===== config.mk =====
export PLATFORM = asap7
export DESIGN_NAME = quad_encoder_input
export DESIGN_NICKNAME = d
export VERILOG_FILES = /design/src/rtl/pong_pkg.sv /design/src/rtl/input_debounce.sv /design/src/rtl/quad_encoder_input.sv
export SDC_FILE = /design/constraint.sdc
export NUM_CORES = 1
export LEC_CHECK = 0
export ABC_CLOCK_PERIOD_IN_PS = 660
export BUFFER_PORTS_ARGS = -buffer_cell BUFx2_ASAP7_75t_R
export CELL_PAD_IN_SITES_DETAIL_PLACEMENT = 1
export CELL_PAD_IN_SITES_GLOBAL_PLACEMENT = 1
export CORE_AREA = 1 1 9.3 7.1
export CORNER = WC
export CTS_CLUSTER_SIZE = 28
export DETAILED_ROUTE_END_ITERATION = 12
export DIE_AREA = 0 0 10.3 8.1
export HOLD_SLACK_MARGIN = 8.0
export PLACE_DENSITY_LB_ADDON = 0.1
export SYNTH_ARGS = -nofsm -noshare
export SYNTH_HDL_FRONTEND = slang
export SYNTH_SLANG_ARGS = --single-unit

===== constraint.sdc =====
# times in ps, capacitances in fF
create_clock -name clk -period 660 [get_ports clk]
set_clock_uncertainty 10 [all_clocks]
set_input_delay 132 -clock clk [delete_from_list [all_inputs] [get_ports clk]]
set_output_delay 132 -clock clk [all_outputs]
set_load 0.5 [all_outputs]

===== src/rtl/pong_pkg.sv =====
// pong_pkg: shared definitions for the pong input front-end.
//   ST_00/ST_01/ST_11/ST_10 : encoder AB states, packed as {B, A}, so bit 0 is channel A
//   dir_e                   : direction result of one decoded transition
//   DEFAULT_DEBOUNCE_CYCLES : default debounce length used by the input blocks
//   step_dir()              : maps a single-bit transition to a direction, x1 or x4
package pong_pkg;

    localparam logic [1:0] ST_00 = 2'b00;
    localparam logic [1:0] ST_01 = 2'b01;
    localparam logic [1:0] ST_11 = 2'b11;
    localparam logic [1:0] ST_10 = 2'b10;

    typedef enum logic [1:0] {
        DIR_NONE = 2'd0,
        DIR_UP   = 2'd1,
        DIR_DOWN = 2'd2
    } dir_e;

    localparam int DEFAULT_DEBOUNCE_CYCLES = 16;

    // Clockwise order is 00->01->11->10->00. In x1 mode only the step back
    // into 00 counts, so one full detent cycle gives exactly one pulse.
    function automatic dir_e step_dir(input logic [1:0] prev_ab,
                                      input logic [1:0] cur_ab,
                                      input logic       x4);
        dir_e d;
        d = DIR_NONE;
        case ({prev_ab, cur_ab})
            {ST_00, ST_01}, {ST_01, ST_11}, {ST_11, ST_10}: d = x4 ? DIR_UP : DIR_NONE;
            {ST_10, ST_00}:                                 d = DIR_UP;
            {ST_00, ST_10}, {ST_10, ST_11}, {ST_11, ST_01}: d = x4 ? DIR_DOWN : DIR_NONE;
            {ST_01, ST_00}:                                 d = DIR_DOWN;
            default:                                        d = DIR_NONE;
        endcase
        return d;
    endfunction

endpackage


===== src/rtl/input_debounce.sv =====
// input_debounce: synchroniser plus debounce filter for one encoder channel.
//   clk        in  system clock
//   reset      in  asynchronous active-high reset
//   pin        in  raw asynchronous pad level
//   prime      in  load stable directly from the synchroniser output (one cycle)
//   en         in  debounce filter running (after priming)
//   sync_level out synchroniser output, used by the parent for its own priming load
//   stable     out debounced level
module input_debounce
    import pong_pkg::*;
#(
    parameter int SYNC_STAGES     = 2,
    parameter int DEBOUNCE_CYCLES = DEFAULT_DEBOUNCE_CYCLES
) (
    input  logic clk,
    input  logic reset,
    input  logic pin,
    input  logic prime,
    input  logic en,
    output logic sync_level,
    output logic stable
);

    localparam int              CNT_W    = (DEBOUNCE_CYCLES > 1) ? $clog2(DEBOUNCE_CYCLES) : 1;
    localparam logic [CNT_W-1:0] CNT_LAST = CNT_W'(DEBOUNCE_CYCLES - 1);

    logic [SYNC_STAGES-1:0] sync_q, sync_d;
    logic                   stable_q, stable_d;
    logic [CNT_W-1:0]       cnt_q, cnt_d;

    assign sync_level = sync_q[SYNC_STAGES-1];
    assign stable     = stable_q;

    always_comb begin
        sync_d   = {sync_q[SYNC_STAGES-2:0], pin};
        stable_d = stable_q;
        cnt_d    = cnt_q;
        if (prime) begin
            stable_d = sync_level;
            cnt_d    = '0;
        end else if (en) begin
            if (sync_level != stable_q) begin
                // Accept only once the mismatch has been seen on DEBOUNCE_CYCLES
                // consecutive edges; any agreeing cycle in between restarts the count.
                if (cnt_q == CNT_LAST) begin
                    stable_d = sync_level;
                    cnt_d    = '0;
                end else begin
                    cnt_d = cnt_q + 1'b1;
                end
            end else begin
                cnt_d = '0;
            end
        end
    end

    always_ff @(posedge clk or posedge reset) begin
        if (reset) begin
            sync_q   <= '0;
            stable_q <= 1'b0;
            cnt_q    <= '0;
        end else begin
            sync_q   <= sync_d;
            stable_q <= stable_d;
            cnt_q    <= cnt_d;
        end
    end

endmodule


===== src/rtl/quad_encoder_input.sv =====
// quad_encoder_input: one player's rotary-encoder front-end for the pong core.
// Synchronises and debounces channels A and B, decodes the Gray sequence into
// single-cycle up/down pulses, keeps a wrapping position and flags double-bit jumps.
//   clk    in  system clock
//   reset  in  asynchronous active-high reset
//   enc_a  in  raw encoder channel A
//   enc_b  in  raw encoder channel B
//   up     out one-cycle pulse per clockwise step
//   down   out one-cycle pulse per counter-clockwise step
//   err    out one-cycle pulse when A and B change in the same accepted update
//   pos    out wrapping position count (+1 on up, -1 on down)
// Build option: define QUAD_X4_EN to count every single-bit transition (4 per
// detent cycle); undefined, only 10->00 (up) and 01->00 (down) count.
module quad_encoder_input
    import pong_pkg::*;
#(
    parameter int SYNC_STAGES     = 2,
    parameter int DEBOUNCE_CYCLES = DEFAULT_DEBOUNCE_CYCLES,
    parameter int POS_WIDTH       = 8
) (
    input  logic                 clk,
    input  logic                 reset,
    input  logic                 enc_a,
    input  logic                 enc_b,
    output logic                 up,
    output logic                 down,
    output logic                 err,
    output logic [POS_WIDTH-1:0] pos
);

`ifdef QUAD_X4_EN
    localparam logic X4_MODE = 1'b1;
`else
    localparam logic X4_MODE = 1'b0;
`endif

    localparam int               PRIME_W    = $clog2(SYNC_STAGES + 1);
    localparam logic [PRIME_W-1:0] PRIME_LAST = PRIME_W'(SYNC_STAGES);

    logic [PRIME_W-1:0]   prime_cnt_q, prime_cnt_d;
    logic                 primed_q, primed_d;
    logic                 prime;
    logic [1:0]           prev_q, prev_d;
    logic                 up_q, up_d;
    logic                 down_q, down_d;
    logic                 err_q, err_d;
    logic [POS_WIDTH-1:0] pos_q, pos_d;

    logic                 a_sync, b_sync;
    logic                 a_stable, b_stable;
    logic [1:0]           stable_ab;
    dir_e                 dir;

    input_debounce #(
        .SYNC_STAGES    (SYNC_STAGES),
        .DEBOUNCE_CYCLES(DEBOUNCE_CYCLES)
    ) u_deb_a (
        .clk       (clk),
        .reset     (reset),
        .pin       (enc_a),
        .prime     (prime),
        .en        (primed_q),
        .sync_level(a_sync),
        .stable    (a_stable)
    );

    input_debounce #(
        .SYNC_STAGES    (SYNC_STAGES),
        .DEBOUNCE_CYCLES(DEBOUNCE_CYCLES)
    ) u_deb_b (
        .clk       (clk),
        .reset     (reset),
        .pin       (enc_b),
        .prime     (prime),
        .en        (primed_q),
        .sync_level(b_sync),
        .stable    (b_stable)
    );

    assign stable_ab = {b_stable, a_stable};

    // Wait until the synchronisers hold real pin levels, then adopt them as
    // both the stable and previous state so the initial pin position is silent.
    always_comb begin
        prime       = 1'b0;
        prime_cnt_d = prime_cnt_q;
        primed_d    = primed_q;
        if (!primed_q) begin
            if (prime_cnt_q == PRIME_LAST) begin
                prime    = 1'b1;
                primed_d = 1'b1;
            end else begin
                prime_cnt_d = prime_cnt_q + 1'b1;
            end
        end
    end

    always_comb begin
        prev_d = prev_q;
        up_d   = 1'b0;
        down_d = 1'b0;
        err_d  = 1'b0;
        pos_d  = pos_q;
        dir    = DIR_NONE;
        if (prime) begin
            prev_d = {b_sync, a_sync};
        end else if (primed_q) begin
            prev_d = stable_ab;
            // Both channels accepted on the same edge: direction is unknowable.
            if ((prev_q ^ stable_ab) == 2'b11) begin
                err_d = 1'b1;
            end else begin
                dir = step_dir(prev_q, stable_ab, X4_MODE);
                case (dir)
                    DIR_UP: begin
                        up_d  = 1'b1;
                        pos_d = pos_q + 1'b1;
                    end
                    DIR_DOWN: begin
                        down_d = 1'b1;
                        pos_d  = pos_q - 1'b1;
                    end
                    default: ;
                endcase
            end
        end
    end

    always_ff @(posedge clk or posedge reset) begin
        if (reset) begin
            prime_cnt_q <= '0;
            primed_q    <= 1'b0;
            prev_q      <= 2'b00;
            up_q        <= 1'b0;
            down_q      <= 1'b0;
            err_q       <= 1'b0;
            pos_q       <= '0;
        end else begin
            prime_cnt_q <= prime_cnt_d;
            primed_q    <= primed_d;
            prev_q      <= prev_d;
            up_q        <= up_d;
            down_q      <= down_d;
            err_q       <= err_d;
            pos_q       <= pos_d;
        end
    end

    assign up   = up_q;
    assign down = down_q;
    assign err  = err_q;
    assign pos  = pos_q;

endmodule


==> results of run 1 <==
## synthesized netlist by cell type (all sizes together), types with 2 or more instances
master	instances
AND2	6
AND3	5
AND4	4
AO21	13
AO32	2
BUF	7
DFFASRHQN	30
INV	31
NAND2	5
NOR2	6
OA21	8
OA211	2
OAI21	4
OR3	5
OR4	4
OR5	2
XNOR2	11
XOR2	3
## routing by layer
layer  GRT usage (%)  part of all wire [%]  up-vias
M1                 -                     -      554
M2             14.17                    46      817
M3             9.597                    45       57
M4             2.374                   6.8        7
M5             1.524                   1.9        0
M6                 0                     0        0
M7                 0                     0        -
## sequential cells by signal, summed over array words and instances (netlist names)
register and cells:
primed_q 1, up 1, err 1, u_deb_b.cnt_q 4, pos 8, prev_q 2
u_deb_a.cnt_q 4, u_deb_b.stable 1, prime_cnt_q 2, u_deb_b.sync_q 2, down 1, u_deb_a.stable 1
u_deb_a.sync_q 2
## power by group
part	internal [uW]	leakage [uW]	switching, uW
Clock	8.32	0.00660	12.6
Sequential	43.5	0.0680	12.1
Combinational	19.5	0.173	14.8
## how the worst max path moves through the flow
stage	start	slack [ps]	to	depth (start not counted)
finish	prev_q[0]	155	pos[6]	7
global route	prev_q[0]	141	pos[6]	7
CTS	prev_q[0]	157	pos[6]	7
detailed placement	prev_q[0]	166	pos[6]	7
global placement	prev_q[0]	183	pos[6]	7
floorplan	prev_q[0]	202	pos[6]	8
## cells by family after synthesis
logic type / after synthesis / share of synthesized area [%]
AOI/OAI and AO/OA: 32 / 14.16
xor gates and xnor gates: 14 / 9.774
adders and majority gates: 1 / 0.8772
buffers and inverters: 38 / 8.960
DFF: 30 / 48.87
other: 1 / 0.1880
and+or+nand+nor: 40 / 17.17
## through the flow
stage | total power, uW | util, % | hold slack [ps] | area (sq um) | setup WS (ps)
6_report | 111.0 | 54.40 | 46.06 | 26.70 | 155.3
5_1_grt | 115.6 | 54.40 | 38.38 | 26.70 | 141.0
4_1_cts | 111.7 | 54.40 | 43.24 | 26.70 | 157.3
3_5_place_dp | 91.19 | 53.36 | 58.93 | 26.19 | 165.6
3_3_place_gp | 90.09 | 53.36 | 58.02 | 26.19 | 183.3
2_1_floorplan | 83.97 | - | 57.23 | 24.54 | 201.8
## cell type report
type | instances | area share [%]
inverters | 31 | 5.352
clock buffers | 7 | 1.912
tie cells | 30 | 4.915
multi-input cells | 87 | 36.59
flip-flops and latches | 30 | 42.60
well taps | 44 | 4.806
repair buffers | 14 | 3.823
## worst max-delay path: stages, from the launching register on
cell	delay, ps
DFFASRHQNx1	121
INVx2	22
AND4x2	86
FAx1	75
OR4x1	74
NOR2x1	17
OA21x2	37
XNOR2x2	33
==> reports/results.ini, run 1 <==
[timing]
worst_pin_slew_ps = 193.3
drv_slew = 0
rsz0062_at_grt = false
fin_tns_setup_ps = 0
period_share_pct = 76.47
relSlewSlack_pct = 39.58
fmax_mhz = 1981
hold_viol = 0
final-setup-viol-count = 0
post-route-min-period_ps = 504.7

[floorplan]
rows = 22
die_x_microns = 10.30
die_y_microns = 8.100
io_pins = 15
start_util_pct = 47.42
core_area_sq_um = 49.08
die_area_sq_um = 83.43

[clock_network]
clk_pin_slew_worst_paths_ps = 40
htreeDepth = 2
postCtsSetupBuffers = 0
cts_resized = 0
hold_buffers = 0
clock-sinks = 30
root_buffer = BUFx2
cts_tree = built
cts_max_path_buffers = 2
cts_buffers = 5
clkLatencyLatePin_ps = 70

[job]
cap_viol_max_count = 0

[final_layout]
nFillCells = 346
num_antenna_cells = 0
drive_gt1_share_pct = 29.65
final_nets = 204
mostFrequentLayoutCells = DFFASRHQNx1, TIEHIx1, INVx1
area_growth_pct = 14.72
ff_latch_area_sq_um = 11.37
multi_input_area_sq_um = 9.769
instances_no_fill = 243

[critical_path]
rrSetupSlack_ps = 155
r2r_cells = 7
crit_fanout = 12
rr_startpoint = prev_q[0]
crit_type = reg2reg
critPathRequiredTime_ps = 692
crit_arrival_ps = 537
r2r_end = pos[6]
endpoint_kind = flop
crit_path_start_kind = flop

[routing]
ant_nets = 0
route.layer.m2.wl_microns = 168
via_per_inst = 5.905
drtPass1Iterations = 3
drc_errors = 0
num_vias = 1435
totalWireLength_microns = 366
dr_wl_m4_microns = 25
dr_wl_m3_microns = 165
wl_per_cell_microns = 1.506
drtIter0Drc = 20

[synthesis]
synthTopCellsByArea = DFFASRHQNx1, XNOR2x2, INVx1
yosysWarnings = 1
synthCells = 156
ys_seq_area_share_pct = 48.87
async_reset_ff_share_pct = 100.0
synth_cell_types = 33
synth-seq-cells = 30
synth.largest_area_cell = DFFASRHQNx1
syn_area_sq_um = 23.27
avgSynthCellArea_sq_um = 0.1492
synth_ff_type = DFFASRHQNx1
synth_top_area_share_pct = 48.87

[power]
ir_drop_v = 0.001036
power.density_nw_per_um2 = 4159
p_leak_uw = 0.2479

[place]
port_buffers = 14
gp_congestion = 0.5306
place_inst = 236
place_hpwl_microns = 286.6

[worst_hold_path]
min_to = u_deb_a.sync_q[0]
hold_class = in2reg
worstHoldPathCells = 1
worstHoldStart = enc_a

[grt]
track_usage_pct = 5.593
grt_remaining_overflow = 0
grt_start_max_net_pins = 31
grt_pass1_vias = 1293
grt_first_pass_wirelength_microns = 597

[status]
status = completed

(Power assumes the default switching activity.)
==> run 2, diff against run 1 <==
--- a/config.mk
+++ b/config.mk
@@ -5,15 +5,16 @@
 export SDC_FILE = /design/constraint.sdc
 export NUM_CORES = 1
 export LEC_CHECK = 0
-export ABC_CLOCK_PERIOD_IN_PS = 660
+export ABC_AREA = 1
+export ABC_CLOCK_PERIOD_IN_PS = 490
 export BUFFER_PORTS_ARGS = -buffer_cell BUFx2_ASAP7_75t_R
 export CELL_PAD_IN_SITES_DETAIL_PLACEMENT = 1
 export CELL_PAD_IN_SITES_GLOBAL_PLACEMENT = 1
-export CORE_AREA = 1 1 9.3 7.1
+export CORE_AREA = 1 1 10.1 7.6
 export CORNER = WC
 export CTS_CLUSTER_SIZE = 28
 export DETAILED_ROUTE_END_ITERATION = 12
-export DIE_AREA = 0 0 10.3 8.1
+export DIE_AREA = 0 0 11.1 8.6
 export HOLD_SLACK_MARGIN = 8.0
 export PLACE_DENSITY_LB_ADDON = 0.1
 export SYNTH_ARGS = -nofsm -noshare
==> constraint.sdc (replaced) <==
# times in ps, capacitances in fF
create_clock -name clk -period 490 [get_ports clk]
set_clock_uncertainty 10 [all_clocks]
set_input_delay 98 -clock clk [delete_from_list [all_inputs] [get_ports clk]]
set_output_delay 98 -clock clk [all_outputs]
set_load 0.5 [all_outputs]
==> run 2 against run 1 <==
Against the previous run:
- maximum frequency is 7.4% higher
- via count rose by 24%
- synthesized area up 18%
- design area rose by 22%
- core utilization is 0.98 points higher
- critical path depth increased by 2
- critical path type unchanged
- largest power group is now combinational logic
- highest routed layer unchanged
==> reports/results.ini, run 2 <==
[status]
status = completed

[power]
p_switching_uw = 75.71
p_leak_uw = 0.3119
comb_power_share_pct = 42.0
power.density_nw_per_um2 = 6025
power.internal_uw = 120.1
seq_power_share_pct = 36.4
pwr-share-clk_pct = 21.6
ir_drop_v = 0.001615
switching_share_pct = 38.60

[clock_network]
cts_tree = built
cts_max_path_buffers = 2
clock-sinks = 30
clk_pin_slew_worst_paths_ps = 49
clkLatencyLatePin_ps = 76
root_buffer = BUFx2
htreeDepth = 2
cts_buffers = 5

[grt]
grt_start_max_net_pins = 31
use_m3_pct = 9.974
track_usage_pct = 6.414
m4_usage_pct = 2.633
grt_pass1_vias = 1672
use_m2_pct = 17.70
top_usage_layer = M2
grt_remaining_overflow = 0
grt_first_pass_wirelength_microns = 782

[job]
cap_viol_max_count = 0

[final_layout]
area_growth_pct = 18.40
instances_no_fill = 304
mostFrequentLayoutCells = INVx1, DFFASRHQNx1, TIEHIx1
post-route-util_pct = 55.38
final_nets = 260
mostFrequentLayoutCell = INVx1
num_antenna_cells = 0
drive_gt1_share_pct = 29.69
largest_register_ffs = 8

[synthesis]
avgSynthCellArea_sq_um = 0.1382
ys_seq_area_share_pct = 41.36
synthCells = 199
synth_ff_type = DFFASRHQNx1
synthAdderAreaFrac_pct = 0.7423
synth_most_common_cell = INVx1
yosys.area_share.simple_pct = 22.64
async_reset_ff_share_pct = 100.0
yosysWarnings = 1
synthTopCellsByArea = DFFASRHQNx1, XOR2x2, NOR2x1
synth-seq-cells = 30
synth.top_cells.by_count = INVx1, DFFASRHQNx1, NOR2x1
synth.largest_area_cell = DFFASRHQNx1
synth_compound_area_share_pct = 17.97
synth_cell_types = 31
synth_comb_area_leader = simple AND/OR/NAND/NOR gates
synth-xor-area-share_pct = 8.165
syn_area_sq_um = 27.50
synth_top_area_share_pct = 41.36

[critical_path]
endpoint_kind = flop
crit_fanout = 4
crit_arrival_ps = 508
rrSetupSlack_ps = 20
crit_type = reg2reg
r2r_end = pos[4]
critPathLaunch = u_deb_a.stable
rr_startpoint = u_deb_a.stable
crit_path_end = pos[4]
r2r_cells = 9
crit_path_start_kind = flop
critPathRequiredTime_ps = 528

[timing]
final-setup-viol-count = 0
worst_pin_slew_ps = 196.2
period_share_pct = 95.91
drv_slew = 0
hold_viol = 0
relSlewSlack_pct = 38.69
rsz0062_at_grt = false
fmax_mhz = 2128
post-route-min-period_ps = 470.0

[routing]
dr_wl_m3_microns = 187
drtIter0Drc = 15
dr_wl_m4_microns = 34
num_vias = 1779
totalWireLength_microns = 457
via_per_inst = 5.852
drtPass1Iterations = 4
drc_errors = 0
ant_nets = 0
wl_per_cell_microns = 1.503
route.layer.m2.wl_microns = 227

[floorplan]
core_area_sq_um = 58.79
rows = 24
io_pins = 15
die_area_sq_um = 95.46
die_x_microns = 11.10
start_util_pct = 46.78
die_y_microns = 8.600

[worst_hold_path]
worstHoldStart = enc_b
hold_class = in2reg
worstHoldPathCells = 2

[place]
gp_congestion = 0.5554
port_buffers = 14
place_hpwl_microns = 361.3
place_inst = 291

==> run 2: how the worst min path moves through the flow <==
stage / endpoint / slack, ps
floorplan: u_deb_a.sync_q[1] / 57
global placement: u_deb_a.sync_q[1] / 58
detailed placement: u_deb_a.sync_q[1] / 59
CTS: u_deb_b.sync_q[0] / 27
global route: u_deb_b.sync_q[0] / 22
finish: u_deb_b.sync_q[0] / 30
==> run 2: worst max-delay path: stages, from the launching register on <==
cell and delay [ps]:
DFFASRHQNx1 120, NAND2x2 36, NOR2x2 36, FAx1 54, INVx1 31, NAND3x1 43, NOR2x2 30, NOR2x1 19
XOR2x2 34, AO21x2 28
==> run 2: cells by family after synthesis <==
family                   count (synthesis)
AO/OA/AOI/OAI                           46
flip-flops                              30
XOR/XNOR                                14
adder cells (fa/ha/maj)                  1
other                                    1
buffers and inverters                   48
AND/OR/NAND/NOR                         59
==> run 2: per-stage QoR <==
stage	total power, uW	setup TNS [ps]	instance area [sq um]	hold slack (ps)	worst slack [ps]
6_report	196.1	0	32.56	30.12	20.03
5_1_grt	204.7	0	32.56	21.78	1.216
4_1_cts	197.4	0	32.27	27.34	7.909
3_5_place_dp	155.0	0	31.27	59.00	18.70
3_3_place_gp	154.9	0	31.27	58.31	22.23
2_1_floorplan	138.7	-11.73	28.77	57.23	-8.592
==> run 2: power groups by stage <==
stage                     Clock, uW  Combinational, uW  Sequential [uW]
after floorplan                   0               68.0             70.7
after global placement            0               82.1             72.7
after detailed placement          0               82.3             72.7
after CTS                      43.2               82.8             71.4
after global routing           44.9               87.2             72.5
final                          42.4               82.4             71.3
==> run 2: what timing repair did <==
item                       CTS  global route
setup buffers                0             3
resized for setup            0             0
hold endpoints to repair     2             0
hold buffers                 2             0
setup endpoints to repair    0             2
==> run 2: layout make-up <==
type | count | area, sq um
clock buffer | 7 | 0.7727
clock inverter | 1 | 0.07290
fill | 442 | 26.23
inverter | 41 | 1.881
multi-input combinational | 120 | 13.62
sequential | 30 | 11.37
tap | 48 | 1.400
tie | 30 | 1.312
timing repair buffer | 27 | 2.129
==> run 2: routing by layer <==
metal / part of all wire [%] / vias to the layer above
M6: 0 / 0
M7: 0 / -
M4: 7.4 / 14
M1: - / 701
M3: 41 / 60
M5: 1.3 / 0
M2: 50 / 1004
==> run 3, diff against run 2 <==
--- a/config.mk
+++ b/config.mk
@@ -7,7 +7,7 @@
 export LEC_CHECK = 0
 export ABC_AREA = 1
 export ABC_CLOCK_PERIOD_IN_PS = 490
-export BUFFER_PORTS_ARGS = -buffer_cell BUFx2_ASAP7_75t_R
+export BUFFER_PORTS_ARGS = -buffer_cell BUFx4_ASAP7_75t_R
 export CELL_PAD_IN_SITES_DETAIL_PLACEMENT = 1
 export CELL_PAD_IN_SITES_GLOBAL_PLACEMENT = 1
 export CORE_AREA = 1 1 10.1 7.6
==> run 3 against run 2 <==
Against the previous run:
- design area increased by 0.72%
- global-route usage grew 0.28 points
- maximum frequency increased by 0.47%
- clock power hardly changed
- die area unchanged
- critical path depth rose by 1
- register-to-register slack improved by 2 ps
- sequential share of layout area fell by 0.25 points
- first-iteration DRC count rose to 4.1 times the previous value
- routed wire length up 5.5%
- largest power group unchanged
==> reports/results.ini, run 3 (synthesis gave the netlist of run 2 again) <==
[power]
ir_drop_v = 0.001573
p_leak_uw = 0.3221
power.density_nw_per_um2 = 6140

[final_layout]
largest_register_ffs = 8
mostFrequentLayoutCell = INVx1
final_nets = 258
instances_no_fill = 302
mostFrequentLayoutCells = INVx1, DFFASRHQNx1, TIEHIx1
drive_gt1_share_pct = 29.53
area_growth_pct = 19.25
num_antenna_cells = 0

[place]
port_buffers = 14
place_ws_ps = 14.42
gp_congestion = 0.5469
place_hpwl_microns = 383.1
place_inst = 291

[floorplan]
die_y_microns = 8.600
die_area_sq_um = 95.46
die_x_microns = 11.10
start_util_pct = 46.78
core_area_sq_um = 58.79
rows = 24
io_pins = 15

[routing]
ant_nets = 0
dr_wl_m3_microns = 202
drc_errors = 0
dr_wl_m4_microns = 37
num_vias = 1739
top_layer = M5
wl_per_cell_microns = 1.596
totalWireLength_microns = 482
drtIter0Drc = 62
via_per_inst = 5.758
drtPass1Iterations = 3
route.layer.m2.wl_microns = 234

[status]
status = completed

[critical_path]
rr_startpoint = prev_q[0]
rrSetupSlack_ps = 22
crit_type = reg2reg
crit_fanout = 4
critPathRequiredTime_ps = 529
r2r_cells = 10
crit_path_end = pos[4]
cpMaxStageDelayCell = DFFASRHQNx1
cp_cell_sequence = INVx4 -> NAND2x2 -> NOR2x2 -> FAx1 -> INVx1 -> NAND3x1 -> NOR2x2 -> NOR2x1 -> XOR2x2 -> AO21x2
crit_buf_inv = 2
endpoint_kind = flop
critPathLaunch = prev_q[0]
critPathMaxStageDelay_ps = 112
crit_arrival_ps = 507
crit_top_cell = NOR2x2
critPathTopFamily = simple AND/OR/NAND/NOR gates
r2r_end = pos[4]
crit_path_start_kind = flop
cp.depth = 10

[timing]
period_share_pct = 95.46
relSlewSlack_pct = 37.86
post-route-min-period_ps = 467.8
hold_viol = 0
drv_slew = 0
final-setup-viol-count = 0
worst_pin_slew_ps = 198.8
fin_ws_ps = 22.23
fin_tns_setup_ps = 0
fmax_mhz = 2138

[job]
cap_viol_max_count = 0

[clock_network]
cts_tree = built
root_buffer = BUFx2
clkLatencyLatePin_ps = 75
hold_buffers = 0
cts_buffers = 5
clock-sinks = 30
clk_pin_slew_worst_paths_ps = 47
cts_max_path_buffers = 2
htreeDepth = 2

[grt]
grt_first_pass_wirelength_microns = 806
grt_pass1_vias = 1678
grt_start_max_net_pins = 31
track_usage_pct = 6.698
grt_remaining_overflow = 0

[worst_hold_path]
hold_class = in2reg

run 3: how the worst min path moves through the flow:
stage	start	end	slack (ps)	cells after the start
after floorplan	u_deb_a.sync_q[0]	u_deb_a.sync_q[1]	57	1
after global placement	u_deb_b.sync_q[0]	u_deb_b.sync_q[1]	57	1
after detailed placement	u_deb_b.sync_q[0]	u_deb_b.sync_q[1]	58	1
after CTS	enc_b	u_deb_b.sync_q[0]	14	1
after global routing	enc_a	u_deb_a.sync_q[0]	9	1
final	enc_b	u_deb_b.sync_q[0]	17	1
run 3: worst register-to-register path, stage delays in order (launching register included):
cell,delay (ps)
DFFASRHQNx1,112
INVx4,24
NAND2x2,24
NOR2x2,31
FAx1,50
INVx1,30
NAND3x1,46
NOR2x2,30
NOR2x1,20
XOR2x2,34
AO21x2,29
run 3: layout make-up:
cell class,count,area (sq um)
clock buffer,7,0.7727
fill,436,26.00
timing repair buffer,25,2.304
sequential,30,11.37
tap,48,1.400
inverter,41,1.881
tie,30,1.312
multi-input combinational,120,13.68
clock inverter,1,0.07290
run 3: repair_timing:
action | in CTS | in global routing
setup buffers | 0 | 3
endpoints found under the setup margin | 0 | 4
resized for setup | 0 | 1
run 3: power by group:
| part | leakage [uW] | internal, uW | switching [uW] |
|---|---|---|---|
| clock network | 0.0143 | 22.2 | 20.1 |
| registers | 0.0686 | 58.4 | 13.0 |
| logic | 0.239 | 44.3 | 43.1 |
| total | 0.322 | 125 | 76.1 |
run 3: metal layers:
metal | global-route usage [%] | up-vias
M7 | 0 | -
M6 | 0 | 0
M5 | 1.575 | 0
M4 | 2.718 | 12
M3 | 10.59 | 66
M2 | 18.19 | 964
M1 | - | 697
run 3: through the flow:
stage          instance area [sq um]  hold WS (ps)  total power [uW]  util [%]
2_1_floorplan                  28.77         57.23             138.7         -
3_3_place_gp                   31.67         57.30             159.5     53.87
3_5_place_dp                   31.67         58.07             160.2     53.87
4_1_cts                        32.51         13.89             202.5     55.31
5_1_grt                        32.79         9.093             210.2     55.78
6_report                       32.79         16.52             201.3     55.78
